### config.mk
export PLATFORM = asap7
export DESIGN_NAME = mem_arbiter_flat
export DESIGN_NICKNAME = d
export VERILOG_FILES = /design/src/rtl/mem_arbiter_if.sv /design/src/rtl/mem_arbiter.sv /design/src/flat_wrapper.sv
export SDC_FILE = /design/constraint.sdc
export NUM_CORES = 1
export LEC_CHECK = 0
export BUFFER_PORTS_ARGS = -buffer_cell BUFx4_ASAP7_75t_R
export CAP_MARGIN = 10
export CORE_ASPECT_RATIO = 1.4
export CORE_UTILIZATION = 52
export CORNER = TC
export DETAILED_ROUTE_END_ITERATION = 8
export HOLD_SLACK_MARGIN = 6.0
export PLACE_DENSITY = 0.89
export SLEW_MARGIN = 20
export SYNTH_ARGS = -nofsm -noshare
export SYNTH_HDL_FRONTEND = slang
export SYNTH_SLANG_ARGS = --single-unit
### constraint.sdc
# times in ps, capacitances in fF
create_clock -name clock -period 790 [get_ports clock]
set_input_delay 118.5 -clock clock [delete_from_list [all_inputs] [get_ports clock]]
set_output_delay 118.5 -clock clock [all_outputs]
set_load 1 [all_outputs]
### src/rtl/mem_arbiter_if.sv
// Gameboy-style bus master port: address, data both ways, active-low strobes
// and a one-cycle completion pulse back to the master.
interface mem_arbiter_if #(
    parameter int ADDR_W = 16,
    parameter int DATA_W = 8
);
    logic [ADDR_W-1:0] A;
    logic [DATA_W-1:0] Do;
    logic [DATA_W-1:0] Di;
    logic              wr_n;
    logic              rd_n;
    logic              cs_n;
    logic              ready;

    modport master (output A, Do, wr_n, rd_n, cs_n, input Di, ready);
    modport slave  (input A, Do, wr_n, rd_n, cs_n, output Di, ready);
endinterface

### src/rtl/mem_arbiter.sv
// Shares one single-port memory between the CPU and video buses: one access in
// flight, video first, CPU forced through after STARVE_LIMIT video wins.
module mem_arbiter #(
    parameter int ADDR_W       = 16,
    parameter int DATA_W       = 8,
    parameter int MEM_LATENCY  = 2,
    parameter int STARVE_LIMIT = 4
) (
    input  logic              clock,
    input  logic              reset,
    mem_arbiter_if.slave      cpu,
    mem_arbiter_if.slave      vid,
    output logic [ADDR_W-1:0] mem_addr,
    output logic [DATA_W-1:0] mem_wdata,
    input  logic [DATA_W-1:0] mem_rdata,
    output logic              mem_we,
    output logic              mem_re,
    output logic              busy,
    output logic              grant_vid
);
    typedef enum logic [1:0] {IDLE, STROBE, WAIT, DONE} state_t;

    localparam int LAT_INIT = (MEM_LATENCY >= 2) ? MEM_LATENCY - 2 : 0;

    state_t            state_q;
    logic [3:0]        lat_q, streak_q;
    logic              served_cpu_q, served_vid_q;
    logic              owner_vid_q, is_wr_q, busy_q;
    logic              mem_re_q, mem_we_q;
    logic              ready_cpu_q, ready_vid_q;
    logic [ADDR_W-1:0] mem_addr_q;
    logic [DATA_W-1:0] mem_wdata_q, cpu_di_q, vid_di_q;

    logic cpu_pend, vid_pend, grant_v, grant_c, done_now, capture;

    always_comb begin
        cpu_pend = ~cpu.cs_n & (cpu.rd_n ^ cpu.wr_n) & ~served_cpu_q;
        vid_pend = ~vid.cs_n & (vid.rd_n ^ vid.wr_n) & ~served_vid_q;
        grant_v  = (state_q == IDLE) & vid_pend &
                   (~cpu_pend | (streak_q != 4'(STARVE_LIMIT)));
        grant_c  = (state_q == IDLE) & cpu_pend & ~grant_v;
        // Last cycle of the access: writes and 1-cycle reads finish in STROBE.
        done_now = ((state_q == STROBE) & (is_wr_q | (MEM_LATENCY == 1))) |
                   ((state_q == WAIT) & (lat_q == 4'd0));
        capture  = done_now & ~is_wr_q;
    end

    always_ff @(posedge clock) begin
        if (reset) begin
            state_q      <= IDLE;
            lat_q        <= '0;
            streak_q     <= '0;
            served_cpu_q <= 1'b0;
            served_vid_q <= 1'b0;
            owner_vid_q  <= 1'b0;
            is_wr_q      <= 1'b0;
            busy_q       <= 1'b0;
            mem_re_q     <= 1'b0;
            mem_we_q     <= 1'b0;
            ready_cpu_q  <= 1'b0;
            ready_vid_q  <= 1'b0;
            mem_addr_q   <= '0;
            mem_wdata_q  <= '0;
        end else begin
            mem_re_q    <= 1'b0;
            mem_we_q    <= 1'b0;
            ready_cpu_q <= 1'b0;
            ready_vid_q <= 1'b0;
            if (cpu.cs_n) served_cpu_q <= 1'b0;
            if (vid.cs_n) served_vid_q <= 1'b0;

            case (state_q)
                IDLE: begin
                    if (!cpu_pend || grant_c)
                        streak_q <= '0;
                    else if (grant_v && streak_q != 4'(STARVE_LIMIT))
                        streak_q <= streak_q + 4'd1;
                    if (grant_v || grant_c) begin
                        state_q     <= STROBE;
                        busy_q      <= 1'b1;
                        owner_vid_q <= grant_v;
                        is_wr_q     <= grant_v ? ~vid.wr_n : ~cpu.wr_n;
                        mem_re_q    <= grant_v ? ~vid.rd_n : ~cpu.rd_n;
                        mem_we_q    <= grant_v ? ~vid.wr_n : ~cpu.wr_n;
                        mem_addr_q  <= grant_v ? vid.A : cpu.A;
                        if (grant_v ? ~vid.wr_n : ~cpu.wr_n)
                            mem_wdata_q <= grant_v ? vid.Do : cpu.Do;
                    end
                end
                STROBE: begin
                    state_q <= done_now ? DONE : WAIT;
                    lat_q   <= 4'(LAT_INIT);
                end
                WAIT: begin
                    if (done_now) state_q <= DONE;
                    else          lat_q   <= lat_q - 4'd1;
                end
                DONE: begin
                    state_q     <= IDLE;
                    busy_q      <= 1'b0;
                    owner_vid_q <= 1'b0;
                end
                default: state_q <= IDLE;
            endcase

            // Served is set with the ready pulse so a held cs_n cannot re-trigger.
            if (done_now) begin
                if (owner_vid_q) begin
                    ready_vid_q  <= 1'b1;
                    served_vid_q <= 1'b1;
                end else begin
                    ready_cpu_q  <= 1'b1;
                    served_cpu_q <= 1'b1;
                end
            end
        end
    end

    // Read data is kept across reset so an aborted read leaves Di untouched.
    always_ff @(posedge clock) begin
        if (!reset && capture) begin
            if (owner_vid_q) vid_di_q <= mem_rdata;
            else             cpu_di_q <= mem_rdata;
        end
    end

    assign cpu.Di    = cpu_di_q;
    assign vid.Di    = vid_di_q;
    assign cpu.ready = ready_cpu_q;
    assign vid.ready = ready_vid_q;
    assign mem_addr  = mem_addr_q;
    assign mem_wdata = mem_wdata_q;
    assign mem_we    = mem_we_q;
    assign mem_re    = mem_re_q;
    assign busy      = busy_q;
    assign grant_vid = owner_vid_q;
endmodule
### src/flat_wrapper.sv
// flat-port wrapper written by rule: the top's interface ports become plain ports
module mem_arbiter_flat 
#(
    parameter int ADDR_W       = 16,
    parameter int DATA_W       = 8,
    parameter int MEM_LATENCY  = 2,
    parameter int STARVE_LIMIT = 4
)
  (clock, reset, mem_addr, mem_wdata, mem_rdata, mem_we, mem_re, busy, grant_vid, cpu_A, cpu_Do, cpu_wr_n, cpu_rd_n, cpu_cs_n, cpu_Di, cpu_ready, vid_A, vid_Do, vid_wr_n, vid_rd_n, vid_cs_n, vid_Di, vid_ready);
  mem_arbiter_if #(.ADDR_W(ADDR_W), .DATA_W(DATA_W)) cpu_i ();
  mem_arbiter_if #(.ADDR_W(ADDR_W), .DATA_W(DATA_W)) vid_i ();
  input  logic clock;
  input  logic reset;
  output logic [ADDR_W-1:0] mem_addr;
  output logic [DATA_W-1:0] mem_wdata;
  input  logic [DATA_W-1:0] mem_rdata;
  output logic mem_we;
  output logic mem_re;
  output logic busy;
  output logic grant_vid;
  input wire logic [$bits(cpu_i.A)-1:0] cpu_A;
  input wire logic [$bits(cpu_i.Do)-1:0] cpu_Do;
  input wire logic [$bits(cpu_i.wr_n)-1:0] cpu_wr_n;
  input wire logic [$bits(cpu_i.rd_n)-1:0] cpu_rd_n;
  input wire logic [$bits(cpu_i.cs_n)-1:0] cpu_cs_n;
  output wire logic [$bits(cpu_i.Di)-1:0] cpu_Di;
  output wire logic [$bits(cpu_i.ready)-1:0] cpu_ready;
  input wire logic [$bits(vid_i.A)-1:0] vid_A;
  input wire logic [$bits(vid_i.Do)-1:0] vid_Do;
  input wire logic [$bits(vid_i.wr_n)-1:0] vid_wr_n;
  input wire logic [$bits(vid_i.rd_n)-1:0] vid_rd_n;
  input wire logic [$bits(vid_i.cs_n)-1:0] vid_cs_n;
  output wire logic [$bits(vid_i.Di)-1:0] vid_Di;
  output wire logic [$bits(vid_i.ready)-1:0] vid_ready;
  assign cpu_i.A = cpu_A;
  assign cpu_i.Do = cpu_Do;
  assign cpu_i.wr_n = cpu_wr_n;
  assign cpu_i.rd_n = cpu_rd_n;
  assign cpu_i.cs_n = cpu_cs_n;
  assign cpu_Di = cpu_i.Di;
  assign cpu_ready = cpu_i.ready;
  assign vid_i.A = vid_A;
  assign vid_i.Do = vid_Do;
  assign vid_i.wr_n = vid_wr_n;
  assign vid_i.rd_n = vid_rd_n;
  assign vid_i.cs_n = vid_cs_n;
  assign vid_Di = vid_i.Di;
  assign vid_ready = vid_i.ready;
  mem_arbiter #(.ADDR_W(ADDR_W), .DATA_W(DATA_W), .MEM_LATENCY(MEM_LATENCY), .STARVE_LIMIT(STARVE_LIMIT)) u_core (.clock(clock), .reset(reset), .cpu(cpu_i), .vid(vid_i), .mem_addr(mem_addr), .mem_wdata(mem_wdata), .mem_rdata(mem_rdata), .mem_we(mem_we), .mem_re(mem_re), .busy(busy), .grant_vid(grant_vid));
endmodule
==> impl_metrics.tcl, run 1 <==
set metrics [dict create \
    area_growth_syn_to_layout_pct 31.48 \
    multi_input_area_um2 21.23 \
    placeableCoreArea_um2 80.18 \
    synth_flop_cell "DFFHQNx1" \
    final_net_count 524 \
    r2r_slack_ps 427 \
    drtIter0Drc 50 \
    syn_area_per_cell_um2 0.1201 \
    final_util 0.7049 \
    netlist.area_leader.share 0.4003 \
    drc 0 \
    layout-drive-gt1-share 0.4151 \
    cts_htree_levels 3 \
    netlist_area_um2 42.98 \
    r2r_cells 8 \
    fin_crit_sh 0.4599 \
    yosysSeqAreaShare 0.4003 \
    ys_types 31 \
    yosys_register_bits 59 \
    regArea_um2 17.20 \
    grt_overflow 0 \
    grt_start_max_net_pins 37 \
    hold_path_end "u_core.busy" \
    setup_viol 0 \
    clk_pin_slew_ps 30 \
    status "finished clean" \
    critPathArrivalTime_ps 412 \
    ctsResizeCount 0 \
    cts_max_path_buffers 2 \
    crit_fanout 12 \
    synth_top_area_cell "DFFHQNx1" \
    drtPass1Iterations 3 \
    end_kind "register" \
    cts.sinks 59 \
    clkLatencyLatePin_ps 63 \
    syn_nets 422 \
    antenna_cells 0 \
    grt_first_pass_wirelength_mm 1.386 \
    slew_violations 0 \
    cts_tree "done" \
    reg2reg_to "u_core.mem_addr[8]" \
    tns_ps 0 \
    numCtsBuffers 9 \
    rsz0062_at_grt "false" \
    reg2reg_from "u_core.state_q[0]" \
    routabilityCongestion 0.5284 \
    ctsHoldBuffers 0 \
    hp-class "register to register" \
    fillers 413 \
    path_class "register to register" \
    grt_pass1_vias 3272 \
    ir_worst_vdd_mv 1.479 \
    pin_count 110 \
    dieArea_um2 123.5 \
    startpoint_type "register" \
    die_w_um 9.683 \
    yosysMostFrequentCell "DFFHQNx1" \
    wl_per_cell_um 1.604 \
    hold_viol_final 0 \
    num_rows 39 \
    fmax_ghz 2.752 \
    grt_usage 0.08860 \
    p_leak_nw 53.87 \
    syn_inst 358 \
    synth.area.top_cells "DFFHQNx1 (40%), OR3x1 (8.1%), NOR2x1 (7.9%), INVx1 (5.9%), AO21x1 (5.5%)" \
    via_per_inst 6.011 \
    cts_root_buf "BUFx2" \
    via_count 3264 \
    ys_top_cells_by_count "DFFHQNx1 (59), INVx1 (58), OR3x1 (40)" \
    total_power_mw 0.3115 \
    ant_nets 0 \
    cp.required_ps 839 \
    tightest_slew_ps 196.6 \
    fin_skew_ps 5.608 \
    die_h_um 12.76 \
    dp.final_hpwl_um 669.1 \
    io_buffers 109 \
    period_minus_slack_ps 363.3 \
    slew_headroom 0.3856 \
    maxCapViolCount 0 \
    start_util 0.5361 \
    ys_async_sr_fraction 0 \
    routed_wl_um 871 \
    hold_start "u_core.busy" \
    min_path_cells 1 \
    power.density_nw_per_um2 5513 \
    synth_warnings 1 \
    postCtsSetupRepairBufs 0 \
]
==> worst max-delay path: stages, from the launching register on <==
cell      delay, ps
DFFHQNx1        101
NAND2x1          42
OR4x1            51
AOI21x1          35
BUFx6f           32
BUFx6f           23
BUFx6f           22
OR3x1            16
OA211x2          26
==> power breakdown <==
part	internal (mW)	switching (mW)	leakage (nW)
combinational	0.0685	0.0415	38.7
sequential	0.121	0.0151	13.2
clock	0.0327	0.0327	1.96
==> registers in the layout, summed over array words and instances (netlist names), 2 cells and up <==
signal,count
u_core.cpu.Di,8
u_core.lat_q,4
u_core.mem_addr,16
u_core.mem_wdata,8
u_core.state_q,2
u_core.streak_q,4
u_core.vid.Di,8
==> final cells by class <==
| class | count | share of cell area |
|---|---|---|
| Clock buffer | 14 | 0.02657 |
| Clock inverter | 2 | 0.002580 |
| Inverter | 59 | 0.04592 |
| Multi-Input combinational cell | 219 | 0.3756 |
| Sequential cell | 59 | 0.3044 |
| Tap cell | 78 | 0.04025 |
| Timing Repair Buffer | 112 | 0.2046 |
==> cells in the final DEF (no fill, tap or decap) <==
master / count
OA21x2: 3
BUFx4f: 2
INVx3: 2
BUFx6f: 3
AND2x2: 19
INVx2: 1
OA211x2: 20
AND3x1: 5
AND2x4: 2
OA22x2: 2
AO32x1: 1
BUFx4: 109
AOI21x1: 8
XOR2x1: 1
OR4x1: 2
XNOR2x2: 1
AO21x1: 27
INVx1: 58
AOI211x1: 1
AO21x2: 1
AND4x1: 10
XOR2x2: 1
BUFx2: 9
OR2x2: 14
DFFHQNx1: 59
BUFx10: 3
NAND2x1: 15
AND5x2: 1
OR3x1: 40
XNOR2x1: 1
OAI21x1: 3
AND5x1: 1
NOR2x1: 39
OR5x1: 1
==> logic make-up after synthesis <==
family                    share of synthesized area
and+or+nand+nor                              0.3161
buffers and inverters                        0.1058
AOI/OAI and AO/OA                            0.1621
DFF                                          0.4003
xor gates and xnor gates                    0.01560
==> metrics by stage <==
step                std cells  setup WS, ps  hold slack (ps)  cell area [µm²]
floorplan                 358         481.7            56.62            42.98
global placement          524         370.1            58.83            54.43
detailed placement        527         386.0            60.42            54.86
CTS                       543         426.8            59.62            56.51
global route              543         413.6            64.03            56.51
finish                    543         426.7            59.52            56.51
==> worst max-delay path by stage <==
stage | start | to | cells past startpoint
after floorplan | cpu_rd_n | u_core.mem_wdata[5] | 6
after global placement | vid_rd_n | u_core.streak_q[2] | 6
after detailed placement | reset | u_core.cpu.Di[3] | 5
after CTS | u_core.state_q[0] | u_core.mem_addr[8] | 8
after global routing | u_core.state_q[0] | u_core.mem_addr[13] | 8
final | u_core.state_q[0] | u_core.mem_addr[8] | 8
==> routing by layer <==
| metal | vias to the layer above | track usage | wire length [µm] |
|---|---|---|---|
| M2 | 1647 | 0.1760 | 298 |
| M4 | 62 | 0.05029 | 107 |
| M7 | - | 0 | 0 |
| M5 | 0 | 0.05203 | 67 |
| M6 | 0 | 0 | 0 |
| M1 | 1368 | - | - |
| M3 | 187 | 0.1623 | 398 |
Note: power is estimated with default switching activity, not from simulation.
==> run 2: changes to the inputs <==
- CORE_UTILIZATION: 52 -> 47
- PLACE_DENSITY: 0.89 -> 0.85
- clock period: 790 -> 300 ps (I/O delays scaled with it)
==> run 2 against run 1 <==
  * Highest routed layer unchanged
  * Non-clock buffer count rose by 10
  * Maximum frequency rose by 34%
  * Sequential share of layout area fell by 0.60 points
  * First-iteration DRC count rose by 36%
  * Core utilization fell by 5.8 points
  * Critical path depth fell by 2
  * Cell area rose by 2.0%
==> impl_metrics.tcl, run 2 (synthesis gave the netlist of run 1 again) <==
set metrics [dict create \
    status "finished clean" \
    tns_ps 0 \
    p_leak_nw 55.61 \
    power.density_nw_per_um2 14740 \
    largest_register_ffs 16 \
    fin_crit_sh 0.9065 \
    grt_overflow 0 \
    via_per_inst 6.065 \
    ir_worst_vdd_mv 4.608 \
    grt_first_pass_wirelength_mm 1.470 \
    clkLatencyLatePin_ps 61 \
    rsz0062_at_grt "false" \
    holdWs_ps 11.13 \
    fillers 468 \
    period_minus_slack_ps 272.0 \
    postCtsSetupRepairBufs 0 \
    cts_max_path_buffers 2 \
    cts_root_buf "BUFx4" \
    antenna_cells 0 \
    ctsResizeCount 0 \
    multi_input_area_um2 21.23 \
    pin_count 110 \
    slew_violations 0 \
    cts_tree "done" \
    clk_pin_slew_ps 21 \
    hold_viol_final 0 \
    cp.required_ps 348 \
    ctsHoldBuffers 0 \
    dieArea_um2 134.2 \
    die_h_um 13.32 \
    path_class "register to register" \
    routed_wl_um 883 \
    hp-class "input port to register" \
    fin_skew_ps 3.471 \
    ant_nets 0 \
    num_rows 41 \
    r2r_slack_ps 28 \
    drc 0 \
    fmax_ghz 3.677 \
    layout-drive-gt1-share 0.4274 \
    regArea_um2 17.20 \
    final_net_count 534 \
    startpoint_type "register" \
    routabilityCongestion 0.5463 \
    placeableCoreArea_um2 89.07 \
    final_util 0.6472 \
    setup_viol 0 \
    grt_usage 0.08402 \
    end_kind "register" \
    critPathArrivalTime_ps 320 \
    crit_fanout 18 \
    drtPass1Iterations 3 \
    mostFrequentLayoutCell "BUFx4" \
    wl_per_cell_um 1.585 \
    fin_ws_ps 28.04 \
    total_power_mw 0.8497 \
    area_growth_syn_to_layout_pct 34.12 \
    maxCapViolCount 0 \
    tightest_slew_ps 71.65 \
    io_buffers 109 \
    dp.final_hpwl_um 689.5 \
    die_w_um 10.08 \
    final_cell_mix "BUFx4 (118), DFFHQNx1 (59), INVx1 (58), OR3x1 (40), NOR2x1 (39)" \
    cts.sinks 59 \
    numCtsBuffers 9 \
    slew_headroom 0.7761 \
    start_util 0.4826 \
    cts_htree_levels 3 \
    r2r_cells 6 \
    via_count 3378 \
    place_ws_ps 24.10 \
    drtIter0Drc 68 \
    grt_pass1_vias 3437 \
    grt_start_max_net_pins 31 \
    min_path_cells 2 \
]
-- run 2: path summary, 6_finish.rpt --
path / from / to
min reg2reg: u_core.busy / u_core.busy
max reg2reg: u_core.state_q[0] / u_core.streak_q[3]
min: mem_rdata[7] / u_core.vid.Di[7]
max: u_core.state_q[0] / u_core.streak_q[3]
-- run 2: layout make-up --
class | instances | area share
Sequential cell | 59 | 0.2984
Inverter | 59 | 0.04502
Multi-Input combinational cell | 219 | 0.3682
Clock inverter | 2 | 0.002529
Tap cell | 82 | 0.04148
Clock buffer | 14 | 0.03060
Timing Repair Buffer | 122 | 0.2137
-- run 2: routing by layer --
| metal | vias up | GRT usage | wire length (µm) |
|---|---|---|---|
| M5 | 0 | 0.04736 | 62 |
| M7 | - | 0 | 0 |
| M4 | 61 | 0.04188 | 104 |
| M3 | 217 | 0.1631 | 406 |
| M1 | 1388 | - | - |
| M6 | 0 | 0 | 0 |
| M2 | 1712 | 0.1628 | 309 |
-- run 2: per-stage QoR --
step | area [µm²] | std cells
floorplan | 42.98 | 358
global placement | 55.74 | 541
detailed placement | 55.74 | 541
CTS | 57.65 | 557
global route | 57.65 | 557
finish | 57.65 | 557
-- run 2: worst max-delay path, cell delays in order (launching register included) --
cell	delay (ps)
DFFHQNx1	69
NAND2x1	31
OR4x1	49
AOI21x1	18
BUFx3	37
AND2x2	30
OA211x2	25
-- run 2: report_power, final --
group | leakage (nW) | internal [mW] | switching [mW] | total [mW]
Sequential | 13.2 | 0.319 | 0.0362 | 0.356
Combinational | 40.0 | 0.184 | 0.115 | 0.299
Clock | 2.42 | 0.110 | 0.0856 | 0.196
Total | 55.6 | 0.613 | 0.237 | 0.850
==> run 3: changes to the inputs <==
- PLACE_DENSITY: 0.85 -> 0.89
==> run 3 against run 2 <==
  * Cell area is 0.46% higher
  * Combinational power hardly changed
  * Cell count is 0.18% lower
  * Sequential share of layout area is 0.14 points lower
  * Core utilization is 0.29 points higher
  * Clock power is 8% higher
  * Global-route usage is 0.10 points higher
  * Maximum frequency is 0.97% higher
  * Total power is 2.2% higher
==> impl_metrics.tcl, run 3 (synthesis gave the netlist of run 1 again) <==
set metrics [dict create \
    routed_wl_um 886 \
    largest_register_ffs 16 \
    crit_slowest_cell "DFFHQNx1" \
    path_class "register to register" \
    status "finished clean" \
    final_cell_mix "BUFx4 (118), DFFHQNx1 (59), INVx1 (58), OR3x1 (40), NOR2x1 (39)" \
    numCtsBuffers 9 \
    fin_skew_ps 3.737 \
    maxCapViolCount 0 \
    critPathArrivalTime_ps 318 \
    hp-class "input port to register" \
    clk_pin_slew_ps 22 \
    cts_htree_levels 3 \
    grt_pass1_vias 3496 \
    tns_ps 0 \
    cp_common_cell "NAND2x1" \
    cts.sinks 59 \
    antenna_cells 0 \
    hold_start "mem_rdata[0]" \
    layout-drive-gt1-share 0.4262 \
    slowest_delay_ps 66 \
    via_count 3336 \
    grt_overflow 0 \
    end_kind "register" \
    rsz0062_at_grt "false" \
    slew_headroom 0.7848 \
    p_leak_nw 56.16 \
    postCtsSetupRepairBufs 0 \
    dp.final_hpwl_um 685.2 \
    route.m3.wl_um 420 \
    grt_start_max_net_pins 31 \
    multi_input_area_um2 21.23 \
    fillers 445 \
    ant_nets 0 \
    ir_worst_vdd_mv 4.727 \
    slew_violations 0 \
    final_net_count 533 \
    drc 0 \
    start_util 0.4826 \
    regArea_um2 17.20 \
    startpoint_type "register" \
    die_w_um 10.08 \
    drtIter0Drc 111 \
    holdWs_ps 10.40 \
    fin_crit_sh 0.8978 \
    m2_length_um 297 \
    cts_root_buf "BUFx4" \
    ctsHoldBuffers 0 \
    setup_viol 0 \
    power.density_nw_per_um2 14990 \
    reg2reg_from "u_core.state_q[0]" \
    drtPass1Iterations 3 \
    area_growth_syn_to_layout_pct 34.74 \
    num_rows 41 \
    cp.required_ps 349 \
    ctsResizeCount 0 \
    routabilityCongestion 0.5346 \
    via_per_inst 6.000 \
    hold_viol_final 0 \
    mostFrequentLayoutCell "BUFx4" \
    cts_tree "done" \
    grt_usage 0.08505 \
    tightest_slew_ps 68.85 \
    routed.top_layer "M5" \
    wl_per_cell_um 1.594 \
    die_h_um 13.32 \
    period_minus_slack_ps 269.4 \
    io_buffers 109 \
    fmax_ghz 3.713 \
    critPathLaunch "u_core.state_q[0]" \
    grt_first_pass_wirelength_mm 1.495 \
    wl_m4_um 102 \
    cts_max_path_buffers 2 \
    crit_fanout 18 \
    placeableCoreArea_um2 89.07 \
    clkLatencyLatePin_ps 62 \
    pin_count 110 \
    crit_chain "NAND2x1 > OR5x1 > BUFx3 > NAND2x1 > AO21x1 > AND4x1" \
    dieArea_um2 134.2 \
]
## run 3: changes by cell type in the layout (fill, tap and decap cells not counted)
cell	delta
BUFx10	-1
INVx3	+1
BUFx24	+1
INVx5	+1
BUFx4f	-2
BUFx3	-4
BUFx6f	+3
## run 3: critical path: cells and delay by family, from the launching register on
family	cells	cell delay, ps
DFF	1	66
and+or+nand+nor	4	130
AOI/OAI and AO/OA	1	20
buffers and inverters	1	37
## run 3: per-stage QoR
step	total power, mW	area (µm²)	instances	utilization	worst slack (ps)
floorplan	0.5467	42.98	358	-	42.14
global placement	0.6629	55.83	540	0.6268	33.29
detailed placement	0.6671	55.83	540	0.6268	28.34
CTS	0.8735	57.91	556	0.6502	33.59
global route	0.8984	57.91	556	0.6502	24.01
finish	0.8684	57.91	556	0.6502	30.65
## run 3: final timing paths
check	to	depth (start not counted)	slack [ps]
worst max-delay path	u_core.mem_wdata[4]	6	31
worst min-delay path	u_core.cpu.Di[0]	2	10
worst max register to register	u_core.mem_wdata[4]	6	31
worst min register to register	u_core.busy	1	60
## run 3: per-layer routing
layer / GRT usage / up-vias
M1: - / 1385
M2: 0.1715 / 1672
M3: 0.1599 / 218
M4: 0.04127 / 61
M5: 0.04889 / 0
M6: 0 / 0
M7: 0 / -
## run 3: area by class of cell
type | count | area share
Sequential cell | 59 | 0.2971
Multi-Input combinational cell | 219 | 0.3666
Clock inverter | 4 | 0.005539
Timing Repair Buffer | 121 | 0.2142
Clock buffer | 12 | 0.03046
Inverter | 59 | 0.04481
Tap cell | 82 | 0.04129
## run 3: power breakdown
part | internal (mW) | switching (mW)
Clock | 0.121 | 0.0918
Sequential | 0.319 | 0.0360
Combinational | 0.186 | 0.115
